**config.mk**
```make
export PLATFORM = ihp-sg13g2
export DESIGN_NAME = multi_edge_detector
export DESIGN_NICKNAME = d
export VERILOG_FILES = /design/src/rtl/edge_det_pkg.sv /design/src/rtl/edge_det_channel.sv /design/src/rtl/multi_edge_detector.sv
export SDC_FILE = /design/constraint.sdc
export NUM_CORES = 1
export LEC_CHECK = 0
export BUFFER_PORTS_ARGS = -buffer_cell sg13g2_buf_2
export CORE_MARGIN = 30
export CORE_UTILIZATION = 49
export CTS_BUF_LIST = sg13g2_buf_8
export DETAILED_ROUTE_END_ITERATION = 8
export GPL_ROUTABILITY_DRIVEN = 0
export PLACE_DENSITY = 0.87
export SYNTH_ARGS = -nofsm -noshare
export SYNTH_HDL_FRONTEND = slang
export SYNTH_HIERARCHICAL = 1
export SYNTH_SLANG_ARGS = --single-unit
```
**constraint.sdc**
```tcl
create_clock -name clk -period 0.8 [get_ports clk]
set_input_delay 0.04 -clock clk [delete_from_list [all_inputs] [get_ports clk]]
set_output_delay 0.04 -clock clk [all_outputs]
set_load 0.05 [all_outputs]
```
**src/rtl/edge_det_pkg.sv**
```systemverilog
// Shared types and default parameter values for the multi-channel edge detector.
package edge_det_pkg;

    typedef enum logic [1:0] {
        EDGE_NONE = 2'b00,
        EDGE_RISE = 2'b01,
        EDGE_FALL = 2'b10,
        EDGE_BOTH = 2'b11
    } edge_mode_e;

    localparam int DEF_NUM_CH          = 4;
    localparam int DEF_SYNC_STAGES     = 2;
    localparam int DEF_DEBOUNCE_CYCLES = 4;

endpackage

```
**src/rtl/edge_det_channel.sv**
```systemverilog
// One channel: input synchronizer, debounce counter, edge qualification and sticky flag.
module edge_det_channel
    import edge_det_pkg::*;
#(
    parameter int SYNC_STAGES     = DEF_SYNC_STAGES,
    parameter int DEBOUNCE_CYCLES = DEF_DEBOUNCE_CYCLES
) (
    input  logic       clk,
    input  logic       rst,
    input  logic       data_in,
    input  logic [1:0] mode,
    input  logic       flag_clr,
    output logic       level,
    output logic       pulse,
    output logic       flag
);

    localparam int CW = $clog2(DEBOUNCE_CYCLES + 1);

    logic [SYNC_STAGES-1:0] sync;
    logic [CW-1:0]          cnt;
    logic                   sync_q;
    logic                   differ;
    logic                   commit;
    logic                   qual;
    edge_mode_e             emode;

    assign sync_q = sync[SYNC_STAGES-1];
    assign differ = (sync_q != level);
    // Commit on the edge that closes the DEBOUNCE_CYCLES-th differing cycle.
    assign commit = differ && (cnt == CW'(DEBOUNCE_CYCLES - 1));
    assign emode  = edge_mode_e'(mode);

    always_comb begin
        qual = 1'b0;
        if (commit) begin
            if (sync_q)
                qual = (emode == EDGE_RISE) || (emode == EDGE_BOTH);
            else
                qual = (emode == EDGE_FALL) || (emode == EDGE_BOTH);
        end
    end

    always_ff @(posedge clk) begin
        if (rst) begin
            sync  <= '0;
            cnt   <= '0;
            level <= 1'b0;
            pulse <= 1'b0;
            flag  <= 1'b0;
        end else begin
            sync <= {sync[SYNC_STAGES-2:0], data_in};
            if (commit) begin
                level <= sync_q;
                cnt   <= '0;
            end else if (differ) begin
                cnt <= cnt + CW'(1);
            end else begin
                cnt <= '0;
            end
            pulse <= qual;
            // A new event outranks a simultaneous clear.
            flag  <= qual | (flag & ~flag_clr);
        end
    end

endmodule

```
**src/rtl/multi_edge_detector.sv**
```systemverilog
// Array of independent debounced edge-detecting channels with sticky event flags.
module multi_edge_detector
    import edge_det_pkg::*;
#(
    parameter int NUM_CH          = DEF_NUM_CH,
    parameter int SYNC_STAGES     = DEF_SYNC_STAGES,
    parameter int DEBOUNCE_CYCLES = DEF_DEBOUNCE_CYCLES
) (
    input  logic                clk,
    input  logic                rst,
    input  logic [NUM_CH-1:0]   data_in,
    input  logic [2*NUM_CH-1:0] mode,
    input  logic [NUM_CH-1:0]   flag_clr,
    output logic [NUM_CH-1:0]   level_out,
    output logic [NUM_CH-1:0]   pulse_out,
    output logic [NUM_CH-1:0]   flag_out
);

    if (NUM_CH < 1 || NUM_CH > 32) begin : g_bad_num_ch
        $error("multi_edge_detector: NUM_CH must be 1..32");
    end
    if (SYNC_STAGES < 2) begin : g_bad_sync
        $error("multi_edge_detector: SYNC_STAGES must be >= 2");
    end
    if (DEBOUNCE_CYCLES < 1) begin : g_bad_deb
        $error("multi_edge_detector: DEBOUNCE_CYCLES must be >= 1");
    end

    for (genvar i = 0; i < NUM_CH; i++) begin : g_ch
        edge_det_channel #(
            .SYNC_STAGES     (SYNC_STAGES),
            .DEBOUNCE_CYCLES (DEBOUNCE_CYCLES)
        ) u_ch (
            .clk      (clk),
            .rst      (rst),
            .data_in  (data_in[i]),
            .mode     (mode[2*i +: 2]),
            .flag_clr (flag_clr[i]),
            .level    (level_out[i]),
            .pulse    (pulse_out[i]),
            .flag     (flag_out[i])
        );
    end

endmodule

```
==> results.ini, run 1 <==
[routing]
dr.pass1.iters=4
vias_per_cell=4.94
vias=914
wl_mm=4.08
drtAntennaViolNets=0
drtIter0Drc=61
wl_per_cell_um=22.1
drc=0

[die]
core_mm2=0.00470
start_util_pct=50.5
dieArea_mm2=0.0168
die_h_um=130
ios=30
die_x_um=130
rows=18
nWellTaps=0

[worst_setup_path]
critPathArrivalTime_ns=0.77
worst-path-max-fanout=4
critPathBufInv=0
slowest_stage=dfrbpq_1
cp.required_ns=0.85
timing.rr.end=g_ch[2].u_ch/level
setup.worst_path.class=flip-flop to flip-flop
reg2reg_slack_ns=0.08
critical_path.top_delay_family=simple AND/OR/NAND/NOR gates
path_cells=nand3b_1 > mux2_1 > and2_1
startpoint_type=flip-flop
critical_path_depth=3
critPathMaxStageDelay_ns=0.22
r2r_start=g_ch[2].u_ch/cnt[0]
reg2reg_depth=3
end_kind=flip-flop

[logic_synthesis]
syn_avg_cell_area_um2=20.5
ys_top_cells_by_area=dfrbpq_1 (66%), nor2b_1 (6.1%), nor3_1 (4.6%), nand3b_1 (4.3%), mux2_1 (3.1%)
synth.yosys.seq_area_share_pct=66.1
yosysUniqueCellTypes=14
syn_inst=116
netlist_area_mm2=0.00237
ys_ff_latch=32
synth_top_area_share_pct=66.1
yosysTopAreaCell=dfrbpq_1
synth_warnings=7

[finish]
area_delta_synth_final_pct=29.9
fin_cells=185
final_util_pct=65.5
drive_gt1_share_pct=21.6
antennaDiodeCount=0
nets=205

[global_route]
grt_first_pass_wirelength_mm=6.11
grt_use_total_pct=3.56
grt_overflow_total=0
grt_max_degree=9
antenna_found_initial=0
grt_pass1_vias=985

[clocking]
cts_hold_buffers=0
clk_pin_slew_worst_paths_ns=0.02
worstSkewPairLatency_ns=0.17
cts.sinks=32
numCtsBuffers=9
postCtsResizedCells=0
root_buffer=buf_8
htree_levels=3
post-cts-setup-buffers=0
cts_buffer_depth=2
cts_tree=built

[run_status]
status=complete, no violations

[sta]
fin_skew_ns=0.00203
finalSetupTns_ns=0
fin_crit_ns=0.725
hold_viol=0
setup_violations=0
hold_slack_ns=0.0246
slew_viol_final=0
post-route-period-util_pct=90.6
fmax_ghz=1.38
rsz0062_at_grt=no
drv_fanout=0
worst_slew_pin_slew_ns=0.145
finalWorstSetupSlack_ns=0.0751
slew_headroom_pct=94.2

[place]
dpl_worst_slack_ns=0.0909
placedCellCount=176
io_buffers=29
place_hpwl_mm=3.31

[power]
p_leak_uw=0.120
powerDensity_mw_per_mm2=1140
ir_drop_mv=13.7

[worst_hold_path]
hp-start=data_in[3]
hold_path_end=g_ch[3].u_ch/sync[0]
hold_depth=2
hp-class=input port to flip-flop

[run]
drv_cap=0

-- Yosys cell counts --
| cell | n |
|---|---|
| nor2_1 | 8 |
| o21ai_1 | 4 |
| and2_1 | 4 |
| inv_1 | 4 |
| nor2b_1 | 16 |
| nand3b_1 | 8 |
| dfrbpq_1 | 32 |
| mux2_1 | 4 |
| nor3_1 | 12 |
| a22oi_1 | 4 |
| nand2_1 | 8 |
| tiehi | 4 |
| nand2b_1 | 4 |
| xnor2_1 | 4 |
-- state kept, by name, summed over array words and instances, names as in the netlist --
| signal | cells |
|---|---|
| g_ch.u_ch/cnt | 12 |
| g_ch.u_ch/flag | 4 |
| g_ch.u_ch/pulse | 4 |
| g_ch.u_ch/level | 4 |
| g_ch.u_ch/sync | 8 |
-- metal layers --
layer,share of wire [%],global-route usage (%),vias to the layer above,routed length [µm]
Metal1,-,-,518,-
Metal2,57,9.28,379,2320
Metal3,41,5.43,17,1670
Metal4,2.4,0,0,97
Metal5,0,0,-,0
-- through the flow --
stage,total power [µW],area (µm²)
finish,3530,3080
detailed placement,2310,2870
CTS,3560,3080
global placement,2310,2870
floorplan,2260,2580
global route,3630,3080
-- cell families (layout without fill, tap and decap cells) --
logic type | count (synthesis) | in the layout | share of synthesized area, %
AND/OR/NAND/NOR | 60 | 60 | 22.9
other | 4 | 32 | 1.22
flip-flops | 32 | 32 | 66.1
AO/OA/AOI/OAI | 8 | 8 | 3.36
multiplexers | 4 | 4 | 3.06
XOR/XNOR | 4 | 4 | 2.45
buffers and inverters | 4 | 45 | 0.917
-- cell type report --
class,count,area (µm²)
fillers,220,1620
flip-flops and latches,32,1570
inverters,4,21.8
clock buffers,9,212
tie cells,32,232
multi-input cells,76,755
repair buffers,32,294
-- how the worst max path moves through the flow --
stage                     slack, ns                  end                start
after floorplan                0.02    g_ch[0].u_ch/flag   g_ch[0].u_ch/level
after global placement         0.14   g_ch[2].u_ch/level  g_ch[2].u_ch/cnt[0]
after detailed placement       0.09   g_ch[2].u_ch/level  g_ch[2].u_ch/cnt[0]
after CTS                      0.06  g_ch[3].u_ch/cnt[1]   g_ch[3].u_ch/level
after global routing          0.005  g_ch[3].u_ch/cnt[1]   g_ch[3].u_ch/level
final                          0.08   g_ch[2].u_ch/level  g_ch[2].u_ch/cnt[0]
-- where the power goes --
group | total (µW) | internal, µW | switching, µW
combinational | 96.8 | 45.3 | 51.6
clock | 1230 | 822 | 408
sequential | 2200 | 2190 | 8.43
total | 3530 | 3060 | 468
-- worst reg2reg max path: stages (launching register included) --
cell,delay (ns)
dfrbpq_1,0.22
nand3b_1,0.15
mux2_1,0.16
and2_1,0.08
-- placed cells by master (no fill, tap or decap) --
master	n
tiehi	32
nor2_1	8
buf_2	30
o21ai_1	4
nand3b_1	8
and2_1	4
nor2b_1	16
dfrbpq_1	32
nand2_1	8
inv_1	4
buf_1	1
mux2_1	4
buf_8	9
nor3_1	12
a22oi_1	4
xnor2_1	4
nand2b_1	4
buf_4	1
(Power assumes the default switching activity.)
==> run 2, diff against run 1 <==
--- a/config.mk
+++ b/config.mk
@@ -6,6 +6,7 @@
 export NUM_CORES = 1
 export LEC_CHECK = 0
 export BUFFER_PORTS_ARGS = -buffer_cell sg13g2_buf_2
+export CORE_ASPECT_RATIO = 0.9
 export CORE_MARGIN = 30
 export CORE_UTILIZATION = 49
 export CTS_BUF_LIST = sg13g2_buf_8
==> run 2 against run 1 <==
  * Total power grew 0.15%
  * Clock power is essentially flat
  * Critical path type unchanged
  * Cell area grew 0.18%
  * Global-route usage is essentially flat
  * Critical path depth is the same
  * Utilization grew 0.32 points
  * Hold slack gained 0.0017 ns
  * Sequential power is essentially flat
  * Setup slack gained 0.0085 ns
  * Final cell count grew 0.54%
==> results.ini, run 2 (synthesis gave the netlist of run 1 again) <==
[worst_setup_path]
reg2reg_depth=3
slowest_stage=dfrbpq_1
worst-path-max-fanout=4
critPathMaxStageDelay_ns=0.22
path_cells=nand3b_1 > mux2_1 > and2_1
setup.worst_path.class=flip-flop to flip-flop
startpoint=g_ch[0].u_ch/cnt[0]
startpoint_type=flip-flop
critPathArrivalTime_ns=0.77
r2r_start=g_ch[0].u_ch/cnt[0]
critical_path_depth=3
cp.required_ns=0.85
end_kind=flip-flop
critical_path.top_delay_family=simple AND/OR/NAND/NOR gates
critPathBufInv=0

[sta]
fmax_ghz=1.40
drv_fanout=0
fin_skew_ns=0.00147
fin_crit_ns=0.716
rsz0062_at_grt=no
hold_viol=0
worst_slew_pin_slew_ns=0.159
finalWorstSetupSlack_ns=0.0836
slew_headroom_pct=93.6
slew_viol_final=0
post-route-period-util_pct=89.6
setup_violations=0
finalSetupTns_ns=0

[clocking]
cts_buffer_depth=2
numCtsBuffers=9
worstSkewPairLatency_ns=0.16
cts_tree=built
htree_levels=3
clk_pin_slew_worst_paths_ns=0.02
post-cts-setup-buffers=0
cts_hold_buffers=0
root_buffer=buf_8
cts.sinks=32

[global_route]
grt_overflow_total=0
grt_util_metal3_pct=5.70
grt_max_degree=9
metal2_usage_pct=8.63
grt_use_metal4_pct=0.137
antenna_found_initial=0
grt_use_total_pct=3.53
grt_pass1_vias=1007
grt_first_pass_wirelength_mm=6.24
gr-max-usage-layer=Metal2

[routing]
wl_mm=4.02
wl_metal3_mm=1.73
drc=0
drtIter0Drc=26
vias=923
wl_per_cell_um=21.6
wl_metal2_mm=2.23
drtAntennaViolNets=0
dr.pass1.iters=4
vias_per_cell=4.96
metal4_length_um=67

[finish]
final_cell_mix=dfrbpq_1 (32), tiehi (32), buf_2 (29)
largest_register_ffs=12
nets=206
drive_gt1_share_pct=21.0
num-fill-cells=229
reg.largest.list=g_ch.u_ch/cnt (12), g_ch.u_ch/sync (8)
antennaDiodeCount=0
largest-register=g_ch.u_ch/cnt
area_delta_synth_final_pct=30.1

[die]
die_h_um=126
rows=17
start_util_pct=50.6
dieArea_mm2=0.0168
nWellTaps=0
ios=30
die_x_um=133
core_mm2=0.00469

[worst_hold_path]
hold_depth=2
hp-start=data_in[0]
hp-class=input port to flip-flop

[place]
place_hpwl_mm=3.22
io_buffers=29
dpl_worst_slack_ns=0.0912

[power]
p_leak_uw=0.118
ir_drop_mv=8.79
fin_total_pwr_uw=3530
powerDensity_mw_per_mm2=1140

[run_status]
status=complete, no violations

[run]
drv_cap=0

==> run 2: changes by cell type in the layout (fill, tap and decap cells not counted), sizes merged <==
cell | previous run | this run
buf | 41 | 42
==> run 2: what timing repair did <==
| action | CTS | global route |
|---|---|---|
| setup endpoints to repair | 0 | 1 |
| endpoints found under the hold margin | 0 | 0 |
| gates resized for setup | 0 | 1 |
==> run 2: final timing paths <==
check	end	slack (ns)
setup / recovery	g_ch[0].u_ch/level	0.08
hold / removal	g_ch[0].u_ch/sync[0]	0.03
setup reg to reg	g_ch[0].u_ch/level	0.08
hold reg to reg	g_ch[2].u_ch/sync[1]	0.26
==> run 2: routing by layer <==
metal   vias up  part of all wire, %
Metal2      387                   55
Metal1      520                    -
Metal4        0                  1.7
Metal3       16                   43
Metal5        -                    0
==> run 2: area by class of cell <==
class                   count  area, µm²  share of cell area, %
inverters                   4       21.8                  0.705
tie cells                  32        232                   7.52
multi-input cells          76        762                   24.7
repair buffers             33        292                   9.46
clock buffers               9        212                   6.87
flip-flops and latches     32       1570                   50.8
==> run 2: power by group <==
group	switching (µW)	internal (µW)
combinational	51.9	43.8
sequential	8.73	2190
clock	414	822
total	475	3060
==> run 2: through the flow <==
step	hold slack, ns	std cells	cell area (µm²)	util (%)
finish	0.0263	186	3090	65.9
global route	0.0164	186	3090	65.9
CTS	0.0193	186	3080	65.7
detailed placement	0.195	177	2870	61.2
global placement	0.194	177	2870	61.2
floorplan	0.0928	144	2580	-
==> run 3, diff against run 2 <==
--- a/config.mk
+++ b/config.mk
@@ -6,12 +6,14 @@
 export NUM_CORES = 1
 export LEC_CHECK = 0
 export BUFFER_PORTS_ARGS = -buffer_cell sg13g2_buf_2
+export CAP_MARGIN = 0
 export CORE_ASPECT_RATIO = 0.9
 export CORE_MARGIN = 30
 export CORE_UTILIZATION = 49
 export CTS_BUF_LIST = sg13g2_buf_8
 export DETAILED_ROUTE_END_ITERATION = 8
 export GPL_ROUTABILITY_DRIVEN = 0
+export HOLD_SLACK_MARGIN = 0.15
 export PLACE_DENSITY = 0.87
 export SYNTH_ARGS = -nofsm -noshare
 export SYNTH_HDL_FRONTEND = slang
==> run 3 against run 2 <==
  * Global-route usage up 0.41 points
  * Die area unchanged
  * Sequential share of layout area down 4.0 points
  * Combinational power up 52%
  * Highest routed layer unchanged
  * Critical endpoint unchanged
  * Critical path type unchanged
  * Hold slack better by 0.15 ns
==> results.ini, run 3 (synthesis gave the netlist of run 1 again) <==
[sta]
slew_headroom_pct=93.4
fin_crit_ns=0.727
setup_violations=0
fin_skew_ns=0.00169
worst_slew_pin_slew_ns=0.166
finalSetupTns_ns=0
post-route-period-util_pct=90.9
slew_viol_final=0
hold_slack_ns=0.175
hold_viol=0
rsz0062_at_grt=no
finalWorstSetupSlack_ns=0.0726
drv_fanout=0
fmax_ghz=1.37

[die]
start_util_pct=50.6
nWellTaps=0
rows=17
dieArea_mm2=0.0168
die_h_um=126
ios=30
die_x_um=133
core_mm2=0.00469

[clocking]
cts.sinks=32
worstSkewPairLatency_ns=0.16
root_buffer=buf_8
numCtsBuffers=9
htree_levels=3
cts_buffer_depth=2
cts_tree=built
clk_pin_slew_worst_paths_ns=0.02

[finish]
antennaDiodeCount=0
final_cell_mix=dfrbpq_1 (32), tiehi (32), buf_2 (29)
nets=222
largest-register=g_ch.u_ch/cnt
largest_register_ffs=12
num-fill-cells=207
drive_gt1_share_pct=19.3
fin_area_mm2=0.00335
area_delta_synth_final_pct=41.1
reg.largest.list=g_ch.u_ch/cnt (12), g_ch.u_ch/sync (8)

[worst_setup_path]
setup.worst_path.class=flip-flop to flip-flop
worst-path-max-fanout=4
cp.required_ns=0.85
critPathArrivalTime_ns=0.78
startpoint_type=flip-flop
end_kind=flip-flop

[global_route]
grt_first_pass_wirelength_mm=7.01
grt_use_total_pct=3.94
grt_max_degree=9
grt_overflow_total=0
grt_pass1_vias=1083
antenna_found_initial=0

[routing]
vias=1010
drc=0
wl_per_cell_um=22.3
vias_per_cell=5.00
metal4_length_um=121
drtAntennaViolNets=0
wl_metal2_mm=2.57
wl_mm=4.51
dr.pass1.iters=4
drtIter0Drc=35
wl_metal3_mm=1.81

[worst_hold_path]
hp-class=input port to flip-flop

[place]
place_area_mm2=0.00287
place_hpwl_mm=3.22
dpl_worst_slack_ns=0.0912
io_buffers=29

[run]
drv_cap=0

[run_status]
status=complete, no violations

[power]
powerDensity_mw_per_mm2=1070
ir_drop_mv=8.58
p_leak_uw=0.108

## run 3: cell count changes in the layout (fill, tap and decap cells not counted), sizes merged
cell / change
dlygate4sd3: +16
## run 3: what timing repair did
item | CTS | global route
hold endpoints to repair | 12 | 0
setup endpoints to repair | 0 | 1
setup buffers | 0 | 0
hold buffers | 16 | 0
resized for setup | 0 | 1
## run 3: area by class of cell
class | count | area (µm²) | share of cell area, %
timing repair buffer | 49 | 553 | 16.5
inverter | 4 | 21.8 | 0.650
clock buffer | 9 | 212 | 6.34
multi-input combinational | 76 | 762 | 22.8
tie | 32 | 232 | 6.93
sequential | 32 | 1570 | 46.8
## run 3: worst paths after layout
| kind | from | to | slack (ns) | cells after the start |
|---|---|---|---|---|
| worst max-delay path | g_ch[0].u_ch/cnt[0] | g_ch[0].u_ch/level | 0.07 | 3 |
| worst min-delay path | rst | g_ch[0].u_ch/level | 0.17 | 3 |
| worst min register to register | g_ch[2].u_ch/sync[0] | g_ch[2].u_ch/sync[1] | 0.26 | 1 |
| worst max register to register | g_ch[0].u_ch/cnt[0] | g_ch[0].u_ch/level | 0.07 | 3 |
## run 3: through the flow
step / power, µW / utilization, % / cells
finish: 3590 / 71.4 / 202
global route: 3700 / 71.4 / 202
CTS: 3610 / 71.3 / 202
detailed placement: 2310 / 61.2 / 177
global placement: 2300 / 61.2 / 177
floorplan: 2260 / - / 144
## run 3: worst max-delay path: stages (launching register included)
cell      delay, ns
dfrbpq_1       0.22
nand3b_1       0.15
mux2_1         0.16
and2_1         0.08
## run 3: per-layer routing
layer / vias to the layer above / track usage, % / part of all wire, %
Metal1: 552 / - / -
Metal2: 436 / 10.2 / 57
Metal3: 22 / 5.95 / 40
Metal4: 0 / 0.137 / 2.7
Metal5: - / 0 / 0
## run 3: power breakdown
group	total [µW]	internal [µW]	switching [µW]
Clock	1240	822	418
Combinational	145	85.6	59.7
Sequential	2200	2190	8.82
